### src/rtl/project1_task2_pkg.sv
// Shared types, constants and golden-model helpers for the project1 task2 driver.
package project1_task2_pkg;

  typedef enum logic [1:0] {
    ST_IDLE = 2'd0,
    ST_SYNC = 2'd1,
    ST_RUN  = 2'd2,
    ST_DONE = 2'd3
  } state_e;

  // Feedback taps q[7]^q[5]^q[4]^q[3]
  localparam logic [7:0] LFSR_TAPS    = 8'hB8;
  localparam logic [7:0] DEFAULT_SEED = 8'hA5;

  // Evaluates the task2 combinational cone; returns {j, f}
  function automatic logic [1:0] task2_eval(input logic a, input logic b,
                                            input logic c, input logic d,
                                            input logic k);
    logic h;
    logic g;
    logic n;
    logic f;
    h = ~(a | b);
    g = b ^ c;
    n = ~(c & d);
    f = k ? g : h;
    return {n | f, f};
  endfunction

  function automatic logic f_expected(input logic a, input logic b,
                                      input logic c, input logic d,
                                      input logic k);
    logic [1:0] r;
    r = task2_eval(a, b, c, d, k);
    return r[0];
  endfunction

  function automatic logic j_next(input logic a, input logic b,
                                  input logic c, input logic d,
                                  input logic k);
    logic [1:0] r;
    r = task2_eval(a, b, c, d, k);
    return r[1];
  endfunction

endpackage

### src/rtl/lfsr8.sv
// 8-bit Fibonacci LFSR, left shifting, with synchronous load and enable.
module lfsr8
  import project1_task2_pkg::*;
#(
  parameter logic [7:0]  SEED  = DEFAULT_SEED,
  parameter int unsigned OUT_W = 8
) (
  input  logic             clk,
  input  logic             rst_n,
  input  logic             i_load,
  input  logic             i_en,
  output logic [OUT_W-1:0] o_q
);

  // An all-zero seed would lock the register, so it is replaced by 1
  localparam logic [7:0] LOAD_VAL = (SEED == 8'h00) ? 8'h01 : SEED;

  logic [7:0] r_q;
  logic       w_fb;

  assign w_fb = ^(r_q & LFSR_TAPS);
  assign o_q  = r_q[OUT_W-1:0];

  // Shift register: load has priority over advance
  always_ff @(posedge clk or negedge rst_n) begin
    if (!rst_n) begin
      r_q <= LOAD_VAL;
    end else if (i_load) begin
      r_q <= LOAD_VAL;
    end else if (i_en) begin
      r_q <= {r_q[6:0], w_fb};
    end
  end

endmodule

### src/rtl/project1_task2_driver.sv
// Stimulus driver and response checker for the task2 a/b/c/d -> f circuit.
// Optional macro PROJECT1_TASK2_DRIVER_MISMATCH_LOG_EN adds first-mismatch
// capture ports first_err_idx / first_err_vec.
module project1_task2_driver
  import project1_task2_pkg::*;
#(
  parameter int unsigned NUM_VECTORS = 64,
  parameter logic [7:0]  SEED        = DEFAULT_SEED,
  parameter int unsigned SYNC_CYCLES = 2,
  parameter int unsigned ERR_W       = 8
) (
  input  logic                               clk,
  input  logic                               rst_n,
  input  logic                               start,
  input  logic                               f_obs,
  output logic                               a,
  output logic                               b,
  output logic                               c,
  output logic                               d,
  output logic                               busy,
  output logic                               done,
  output logic                               pass,
  output logic [ERR_W-1:0]                   err_count,
  output logic [$clog2(NUM_VECTORS+1)-1:0]   vec_count
`ifdef PROJECT1_TASK2_DRIVER_MISMATCH_LOG_EN
  ,
  output logic [$clog2(NUM_VECTORS+1)-1:0]   first_err_idx,
  output logic [3:0]                         first_err_vec
`endif
);

  localparam int unsigned VC_W = $clog2(NUM_VECTORS + 1);
  localparam int unsigned SC_W = (SYNC_CYCLES > 1) ? $clog2(SYNC_CYCLES) : 1;

  state_e           r_state;
  state_e           w_state_nxt;
  logic [SC_W-1:0]  r_sync_cnt;
  logic             r_k;
  logic [3:0]       w_lfsr_nib;
  logic             w_sync_last;
  logic             w_run_last;
  logic             w_start_run;
  logic             w_lfsr_en;
  logic             w_cmp;
  logic             w_f_exp;
  logic             w_j;
  logic             w_mismatch;
  logic [ERR_W-1:0] w_err_inc;
  logic [ERR_W-1:0] w_err_nxt;

  lfsr8 #(
    .SEED  (SEED),
    .OUT_W (4)
  ) u_lfsr (
    .clk    (clk),
    .rst_n  (rst_n),
    .i_load (w_start_run),
    .i_en   (w_lfsr_en),
    .o_q    (w_lfsr_nib)
  );

  assign w_sync_last = (r_sync_cnt == SC_W'(SYNC_CYCLES - 1));
  assign w_run_last  = (vec_count == VC_W'(NUM_VECTORS - 1));
  assign w_f_exp     = f_expected(a, b, c, d, r_k);
  assign w_j         = j_next(a, b, c, d, r_k);
  assign w_mismatch  = w_cmp && (f_obs != w_f_exp);
  assign w_err_inc   = (&err_count) ? err_count : err_count + ERR_W'(1);
  assign w_err_nxt   = w_mismatch ? w_err_inc : err_count;

  // State register
  always_ff @(posedge clk or negedge rst_n) begin
    if (!rst_n) begin
      r_state <= ST_IDLE;
    end else begin
      r_state <= w_state_nxt;
    end
  end

  // Next-state logic; start is only honoured when not busy
  always_comb begin
    w_state_nxt = r_state;
    case (r_state)
      ST_IDLE, ST_DONE: if (start)       w_state_nxt = ST_SYNC;
      ST_SYNC:          if (w_sync_last) w_state_nxt = ST_RUN;
      ST_RUN:           if (w_run_last)  w_state_nxt = ST_DONE;
      default:                           w_state_nxt = ST_IDLE;
    endcase
  end

  // Per-state control strobes for the datapath and LFSR
  always_comb begin
    w_start_run = 1'b0;
    w_lfsr_en   = 1'b0;
    w_cmp       = 1'b0;
    case (r_state)
      ST_IDLE, ST_DONE: w_start_run = start;
      ST_SYNC:          w_lfsr_en   = w_sync_last;
      ST_RUN: begin
        w_cmp     = 1'b1;
        w_lfsr_en = ~w_run_last;
      end
      default: ;
    endcase
  end

  // Stimulus, golden-model k, counters and status flags
  always_ff @(posedge clk or negedge rst_n) begin
    if (!rst_n) begin
      {a, b, c, d} <= 4'b0000;
      busy         <= 1'b0;
      done         <= 1'b0;
      pass         <= 1'b0;
      err_count    <= '0;
      vec_count    <= '0;
      r_sync_cnt   <= '0;
      r_k          <= 1'b1;
    end else begin
      case (r_state)
        ST_IDLE, ST_DONE: begin
          if (w_start_run) begin
            {a, b, c, d} <= 4'b0000;
            busy         <= 1'b1;
            done         <= 1'b0;
            pass         <= 1'b0;
            err_count    <= '0;
            vec_count    <= '0;
            r_sync_cnt   <= '0;
            r_k          <= 1'b1;
          end
        end
        ST_SYNC: begin
          r_sync_cnt <= r_sync_cnt + SC_W'(1);
          r_k        <= 1'b1;
          if (w_sync_last) begin
            {a, b, c, d} <= w_lfsr_nib;
          end
        end
        ST_RUN: begin
          err_count <= w_err_nxt;
          vec_count <= vec_count + VC_W'(1);
          r_k       <= w_j;
          if (w_run_last) begin
            busy <= 1'b0;
            done <= 1'b1;
            pass <= (w_err_nxt == '0);
          end else begin
            {a, b, c, d} <= w_lfsr_nib;
          end
        end
        default: ;
      endcase
    end
  end

`ifdef PROJECT1_TASK2_DRIVER_MISMATCH_LOG_EN
  // Capture index and vector of the first mismatch; err_count==0 marks "none yet"
  always_ff @(posedge clk or negedge rst_n) begin
    if (!rst_n) begin
      first_err_idx <= '0;
      first_err_vec <= 4'b0000;
    end else if (w_start_run) begin
      first_err_idx <= '0;
      first_err_vec <= 4'b0000;
    end else if (w_mismatch && (err_count == '0)) begin
      first_err_idx <= vec_count;
      first_err_vec <= {a, b, c, d};
    end
  end
`endif

endmodule

### config.mk
export PLATFORM = ihp-sg13g2
export DESIGN_NAME = project1_task2_driver
export DESIGN_NICKNAME = d
export VERILOG_FILES = /design/src/rtl/project1_task2_pkg.sv /design/src/rtl/lfsr8.sv /design/src/rtl/project1_task2_driver.sv
export SDC_FILE = /design/constraint.sdc
export NUM_CORES = 1
export LEC_CHECK = 0
export ABC_AREA = 1
export BUFFER_PORTS_ARGS = -buffer_cell sg13g2_buf_2
export CORE_MARGIN = 24
export CORE_UTILIZATION = 35
export DETAILED_ROUTE_END_ITERATION = 12
export PLACE_DENSITY = 0.56
export SYNTH_ARGS = -nofsm -noshare
export SYNTH_HDL_FRONTEND = slang
export SYNTH_SLANG_ARGS = --single-unit
### constraint.sdc
create_clock -name clk -period 2.74 [get_ports clk]
set_input_delay 0.548 -clock clk [delete_from_list [all_inputs] [get_ports clk]]
set_output_delay 0.548 -clock clk [all_outputs]
set_load 0.03 [all_outputs]
==> flow_summary.yaml, run 1 <==
floorplan:
  core-area_um2: 8450
  start_util: 0.362
  boundaryPins: 26
  dieHeight_um: 141
  row_count: 24
  die_x_um: 141
  die-area_um2: 20000
  taps: 0
worst_setup_path:
  criticalPathCategory: "reg -> reg"
  crit_required_ns: 2.85
  crit_path_start: "r_state[1]"
  r2r-start: "r_state[1]"
  arrival_ns: 1.86
  cp_max_fo: 8
  start_kind: "flip-flop"
  r2r_cells: 11
  endpoint_kind: "flip-flop"
clock_network:
  path_clk_slew_ns: 0.04
  clockBufferDepth: 2
  cts_tree: "built"
  post-cts-setup-buffers: 0
  hold_buffers: 0
  clock_sinks: 34
  htreeDepth: 3
  cts-root-buf: "buf_4"
  ctsResizeCount: 0
  cts_buffers: 9
  clk_latency_ns: 0.22
timing:
  rsz0062_at_grt: "false"
  skew_ns: 0.00528
  slew_violations: 0
  hold_viol: 0
  drv_fanout: 0
  worst_pin_slew_ns: 0.285
  max_freq_ghz: 0.570
  setup_slack_ns: 0.987
  fin_crit_ns: 1.75
  setup_viol: 0
  fin_setup_tns_ns: 0
  finalCritPeriodShare: 0.640
  relSlewSlack: 0.886
route:
  ant_nets: 0
  totalWireLength_um: 5390
  vias: 1373
  wire_per_inst_um: 22.3
  wl_metal3_um: 2460
  wl_metal2_um: 2800
  drtPass1Iterations: 4
  avgViaCountPerCell: 5.67
  drc: 0
  drtIter0Drc: 61
  metal4_length_um: 136
power:
  internal-power_uw: 1170
  power_switching_uw: 533
  ir_drop_mv: 2.28
  p_clk_frac: 0.147
  p_comb_frac: 0.306
  switching_share: 0.313
  p_seq_frac: 0.547
  p_leak_uw: 0.324
  power_density_nw_per_um2: 489
layout:
  register_area_um2: 1670
  layout_commonest_cell: "inv_1"
  stdcell_area_um2: 3480
  area_growth_pct: 14.0
  nNetsFinal: 242
  diodes: 0
  instances_no_fill: 242
  most-common-layout-cells: "inv_1 (38), dfrbpq_1 (34), nand2_1 (30)"
  fillers: 532
  drive_above_1_share: 0.231
  multi_input_area_um2: 1180
min_path:
  min_path_cells: 1
  worstHoldStart: "u_lfsr.r_q[6]"
  hold_path.class: "reg -> reg"
run_status:
  status: "finished clean"
grt:
  grt_pass1_vias: 1458
  antenna_found_initial: 0
  grt-ovfl-total: 0
  grt_use_total: 0.0410
  grt_max_degree: 9
  grt_pass1_wl_um: 8760
place:
  port_buffers: 25
  dp_cells: 227
  place_ws_ns: 0.994
  place_hpwl_um: 4150
  place_congestion: 0.483
  dpl_cell_area_um2: 3320
synthesis:
  synthXorXnorAreaFrac: 0.0238
  synthTopCellsByArea: "dfrbpq_1 (55%), o21ai_1 (8.0%), nand2_1 (7.1%)"
  synth.cell_area_um2: 3060
  ys_warn_count: 1
  synth_cell_types: 22
  synth_comb_area_leader: "simple AND/OR/NAND/NOR gates"
  netlist.area_leader.share: 0.545
  synth_compound_area_frac: 0.145
  avgSynthCellArea_um2: 15.5
  yosys.area.top_type: "dfrbpq_1"
  synthMuxAreaShare: 0
  synthCells: 197
  synth_nets: 201
  synth-seq-cells: 34
  yosys.area_share.simple: 0.216
  yosysSeqAreaShare: 0.545
job:
  max_cap_viol_count: 0
## synthesized netlist by cell type
cell type	number
nand4_1	2
nand2_1	30
buf_1	2
nand2b_1	4
inv_2	2
inv_4	1
dfrbpq_1	34
a221oi_1	1
nor2b_2	2
xnor2_1	5
inv_1	32
nand2_2	6
a22oi_1	1
nor3_2	3
nor2_2	6
nor2_1	11
a21o_1	2
o21ai_1	27
a21oi_2	2
nand3_1	10
nor3_1	1
a21oi_1	13
## metrics by stage
stage | hold WS, ns | utilization | power [uW]
after floorplan | 0.259 | - | 1310
after global placement | 0.265 | 0.393 | 1460
after detailed placement | 0.279 | 0.393 | 1470
after CTS | 0.282 | 0.412 | 1730
after global routing | 0.310 | 0.412 | 1830
final | 0.282 | 0.412 | 1700
## cells by family after synthesis
kind of cell    Yosys count
simple gates             75
compound gates           46
buf+inv                  37
flops                    34
xor+xnor                  5
## worst max-delay path, stage by stage (launching register included)
cell,delay [ns]
dfrbpq_1,0.20
inv_1,0.06
nor2_2,0.17
buf_1,0.22
nand2_2,0.10
nor3_2,0.16
nand3_1,0.21
nor3_2,0.15
nand3_1,0.13
a21oi_1,0.10
nand3_1,0.10
nand2_1,0.04
## power by group through the flow
stage          Clock [uW]  Combinational (uW)  Sequential [uW]
4_1_cts               263                 531              933
2_1_floorplan           0                 323              986
6_report              251                 521              932
3_5_place_dp            0                 529              942
3_3_place_gp            0                 523              941
5_1_grt               286                 598              945
## layout make-up
cell class / count / area share
repair buffers: 32 / 0.0797
multi-input cells: 126 / 0.338
flip-flops and latches: 34 / 0.478
clock buffers: 9 / 0.0375
clock inverters: 6 / 0.00938
inverters: 35 / 0.0573
## flip-flops by register name (all words and copies together) (netlist names), 2 cells and up
name	count
vec_count	7
r_state	2
err_count	8
u_lfsr.r_q	8
## final timing paths
check,to,slack (ns)
min reg2reg,u_lfsr.r_q[7],0.28
min in group asynchronous,vec_count[4],0.55
max in group asynchronous,d,1.65
min,u_lfsr.r_q[7],0.28
max reg2reg,pass,0.99
max,pass,0.99
## metal layers
| layer | part of all wire | track usage | up-vias |
|---|---|---|---|
| Metal4 | 0.025 | 0 | 0 |
| Metal3 | 0.46 | 0.0652 | 16 |
| Metal2 | 0.52 | 0.103 | 609 |
| Metal5 | 0 | 0 | - |
| Metal1 | - | - | 748 |
(Power assumes the default switching activity.)
==> run 2: changes to the inputs <==
- clock period: 2.74 -> 1.75 ns (I/O delays scaled with it)
==> run 2 against run 1 <==
Sequential power rose by 57%. Cell count grew 2.1%. First-iteration DRC count rose by 33%. Via count increased by 0.44%. Sequential share of layout area shrank 0.52 points. Critical path depth rose by 4. Register-to-register slack lost 0.71 ns. Highest routed layer unchanged. Final area increased by 1.1%. Flip-flop and latch count is the same. Setup slack worse by 0.71 ns.
==> flow_summary.yaml, run 2 (same netlist as run 1, synthesis figures left out) <==
worst_setup_path:
  start_kind: "flip-flop"
  crit_end: "vec_count[4]"
  r2r_setup_slack_ns: 0.27
  crit_path_start: "vec_count[0]"
  endpoint_kind: "flip-flop"
  arrival_ns: 1.58
  r2r_cells: 15
  cp_max_fo: 7
  crit_required_ns: 1.85
  reg2reg_to: "vec_count[4]"
  criticalPathCategory: "reg -> reg"
  r2r-start: "vec_count[0]"
floorplan:
  die_x_um: 141
  start_util: 0.362
  dieHeight_um: 141
  taps: 0
  row_count: 24
  core-area_um2: 8450
  boundaryPins: 26
  die-area_um2: 20000
route:
  drc: 0
  totalWireLength_um: 5150
  drtIter0Drc: 81
  wire_per_inst_um: 20.8
  drtPass1Iterations: 5
  vias: 1379
  ant_nets: 0
  avgViaCountPerCell: 5.58
layout:
  drive_above_1_share: 0.231
  layout_commonest_cell: "inv_1"
  most-common-layout-cells: "inv_1 (38), dfrbpq_1 (34), nand2_1 (30)"
  stdcell_area_um2: 3520
  reg_top3: "err_count (8), u_lfsr.r_q (8), vec_count (7)"
  area_growth_pct: 15.2
  utilization: 0.417
  diodes: 0
  fillers: 534
  nNetsFinal: 247
timing:
  finalCritPeriodShare: 0.844
  skew_ns: 0.00710
  relSlewSlack: 0.911
  drv_fanout: 0
  setup_viol: 0
  slew_violations: 0
  worst_pin_slew_ns: 0.222
  rsz0062_at_grt: "false"
  fin_setup_tns_ns: 0
  fin_crit_ns: 1.48
  hold_viol: 0
  max_freq_ghz: 0.677
clock_network:
  clk_latency_ns: 0.23
  cts_buffers: 9
  htreeDepth: 3
  cts_tree: "built"
  clockBufferDepth: 2
  post-cts-setup-buffers: 0
  ctsResizeCount: 0
  path_clk_slew_ns: 0.04
  clock_sinks: 34
  hold_buffers: 0
  cts-root-buf: "buf_4"
min_path:
  hold_path.class: "reg -> reg"
grt:
  antenna_found_initial: 0
  grt-ovfl-total: 0
  grt_max_degree: 9
  grt_pass1_vias: 1469
  grt_pass1_wl_um: 8460
  grt_use_total: 0.0384
place:
  dpl_cell_area_um2: 3350
  place_hpwl_um: 4040
  place_congestion: 0.485
  port_buffers: 25
power:
  ir_drop_mv: 5.26
  power_density_nw_per_um2: 759
  p_leak_uw: 0.321
run_status:
  status: "finished clean"
job:
  max_cap_viol_count: 0
==> run 2: cell count changes in the layout (fill, tap and decap cells not counted) <==
cell / delta
buf_2: +1
buf_1: +4
==> run 2: metrics by stage <==
| step | instances | setup slack (ns) | total power (uW) | hold slack (ns) |
|---|---|---|---|---|
| 3_5_place_dp | 231 | 0.250 | 2310 | 0.274 |
| 2_1_floorplan | 197 | 0.375 | 2050 | 0.259 |
| 5_1_grt | 247 | 0.0441 | 2860 | 0.270 |
| 6_report | 247 | 0.273 | 2670 | 0.277 |
| 4_1_cts | 246 | 0.249 | 2700 | 0.275 |
| 3_3_place_gp | 231 | 0.240 | 2310 | 0.262 |
==> run 2: how the worst min path moves through the flow <==
stage / to / cells after the start / startpoint
after CTS: vec_count[1] / 2 / start
after global routing: vec_count[1] / 2 / start
final: u_lfsr.r_q[7] / 1 / u_lfsr.r_q[6]
after detailed placement: u_lfsr.r_q[7] / 1 / u_lfsr.r_q[6]
after floorplan: u_lfsr.r_q[7] / 1 / u_lfsr.r_q[6]
after global placement: u_lfsr.r_q[7] / 1 / u_lfsr.r_q[6]
==> run 2: cell type report <==
cell class	count	area [um^2]	share of cell area
timing repair buffer	37	316	0.0897
inverter	35	200	0.0567
clock inverter	6	32.7	0.00928
multi-input combinational	126	1180	0.334
sequential	34	1670	0.473
clock buffer	9	131	0.0371
==> run 2: critical path, cell delays in order, from the launching register on <==
cell,delay [ns]
dfrbpq_1,0.22
nand2_1,0.07
inv_1,0.07
nand2_2,0.07
nor2_2,0.06
inv_1,0.05
nor2b_2,0.06
nand2_1,0.07
inv_1,0.06
a21oi_2,0.09
nor2_1,0.08
inv_2,0.06
nor2_2,0.12
inv_2,0.10
o21ai_1,0.09
a21oi_1,0.09
==> run 2: layer usage <==
layer   wire length [um]  vias up  GRT usage
Metal1                 -      757          -
Metal2              2660      614     0.0914
Metal3              2440        8     0.0652
Metal4                48        0          0
Metal5                 0        -          0
==> run 2: power breakdown <==
group	internal (uW)	switching [uW]
clock network	198	192
registers	1370	88.2
logic	275	550
total	1840	830
==> run 3: changes to the inputs <==
- clock period: 1.75 -> 1.54 ns (I/O delays scaled with it)
==> run 3 against run 2 <==
Register-to-register slack got worse by 0.18 ns. Total power increased by 16%. Utilization increased by 0.67 points. Largest power group unchanged.
==> flow_summary.yaml, run 3 (same netlist as run 1, synthesis figures left out) <==
clock_network:
  cts_buffers: 9
  cts-root-buf: "buf_4"
  htreeDepth: 3
  cts_tree: "built"
  path_clk_slew_ns: 0.04
  clock_sinks: 34
  clockBufferDepth: 2
  clk_latency_ns: 0.23
power:
  p_seq_frac: 0.537
  p_clk_frac: 0.146
  p_comb_frac: 0.317
  power_switching_uw: 975
  switching_share: 0.315
  ir_drop_mv: 3.27
  internal-power_uw: 2120
  p_total_uw: 3090
  p_leak_uw: 0.320
  power_density_nw_per_um2: 865
place:
  dpl_cell_area_um2: 3360
  place_ws_ns: 0.0575
  port_buffers: 25
  dp_cells: 233
  place_hpwl_um: 4160
  place_congestion: 0.483
floorplan:
  dieHeight_um: 141
  taps: 0
  start_util: 0.362
  die_x_um: 141
  core-area_um2: 8450
  boundaryPins: 26
  die-area_um2: 20000
  row_count: 24
layout:
  area_growth_pct: 17.0
  most-common-layout-cells: "inv_1 (38), dfrbpq_1 (33), nand2_1 (30)"
  layout_commonest_cell: "inv_1"
  instances_no_fill: 253
  drive_above_1_share: 0.237
  nNetsFinal: 253
  stdcell_area_um2: 3580
  diodes: 0
  reg_top3: "err_count (8), u_lfsr.r_q (8), vec_count (7)"
route:
  totalWireLength_um: 5450
  ant_nets: 0
  wire_per_inst_um: 21.5
  drtIter0Drc: 67
  vias: 1394
  drtPass1Iterations: 4
  drc: 0
  avgViaCountPerCell: 5.51
grt:
  grt_util_metal4: 0
  grt_use_total: 0.0407
  grt-busiest-layer: "Metal2"
  grtUsagemetal3: 0.0666
  grt_pass1_wl_um: 8820
  grt_pass1_vias: 1459
  grt-ovfl-total: 0
  antenna_found_initial: 0
  grt_max_degree: 9
  grt_use_metal2: 0.0998
worst_setup_path:
  start_kind: "flip-flop"
  criticalPathCategory: "reg -> reg"
  arrival_ns: 1.56
  crit_required_ns: 1.65
  cp_max_fo: 4
  endpoint_kind: "flip-flop"
timing:
  rsz0062_at_grt: "true"
  slew_violations: 0
  finalCritPeriodShare: 0.940
  drv_fanout: 0
  hold_viol: 0
  skew_ns: 0.00552
  fin_setup_tns_ns: 0
  max_freq_ghz: 0.691
  setup_viol: 0
  worst_pin_slew_ns: 0.229
  setup_slack_ns: 0.0930
  relSlewSlack: 0.909
  fin_crit_ns: 1.45
job:
  max_cap_viol_count: 0
min_path:
  hold_path.class: "in -> reg"
run_status:
  status: "finished clean"
-- run 3: cell count changes in the layout (fill, tap and decap cells not counted) --
cell | previous run | this run
dfrbpq_1 | 34 | 33
inv_4 | 1 | 2
nor2_2 | 6 | 8
dfrbpq_2 | 0 | 1
buf_1 | 11 | 17
inv_2 | 2 | 1
nor2_1 | 11 | 9
-- run 3: final cells by class --
type	instances	area (um^2)
Clock inverter	6	32.7
Fill cell	524	4870
Multi-Input combinational cell	126	1180
Sequential cell	34	1670
Clock buffer	9	131
Timing Repair Buffer	43	359
Inverter	35	203
-- run 3: power groups by stage --
stage          logic, uW  clock network (uW)  registers, uW
5_1_grt             1120                 509           1680
4_1_cts              961                 468           1660
3_3_place_gp         956                   0           1670
3_5_place_dp         959                   0           1670
6_report             980                 451           1660
2_1_floorplan        575                   0           1760
-- run 3: per-stage QoR --
stage	hold slack, ns	util
finish	0.263	0.423
global route	0.244	0.423
CTS	0.243	0.417
detailed placement	0.284	0.398
global placement	0.279	0.398
floorplan	0.259	-
-- run 3: repair_timing --
action,in CTS,in global routing
resized for setup,0,4
endpoints found under the hold margin,0,0
setup buffers,0,5
setup endpoints to repair,0,20
hold buffers,0,0
-- run 3: final timing paths --
kind / start / end / slack [ns] / cells past startpoint
max: c / pass / 0.09 / 12
min: start / vec_count[1] / 0.26 / 2
max reg2reg: c / pass / 0.09 / 12
min reg2reg: u_lfsr.r_q[6] / u_lfsr.r_q[7] / 0.29 / 1
max in group asynchronous: rst_n / b / 0.86 / 3
min in group asynchronous: rst_n / vec_count[4] / 0.32 / 1
-- run 3: metal layers --
layer / wire [um] / share of wire
Metal2: 2910 / 0.53
Metal4: 60 / 0.011
Metal3: 2480 / 0.46
Metal5: 0 / 0
-- run 3: worst max-delay path: stages (launching register included) --
cell and delay, ns:
dfrbpq_1 0.23, nor2_2 0.06, nor2b_2 0.05, nand2_2 0.06
nand3_1 0.06, nand2_2 0.06, nor3_2 0.12, nand3_1 0.19
nor3_2 0.14, nand3_1 0.12, a21oi_1 0.10, nand3_1 0.10
nand2_1 0.04
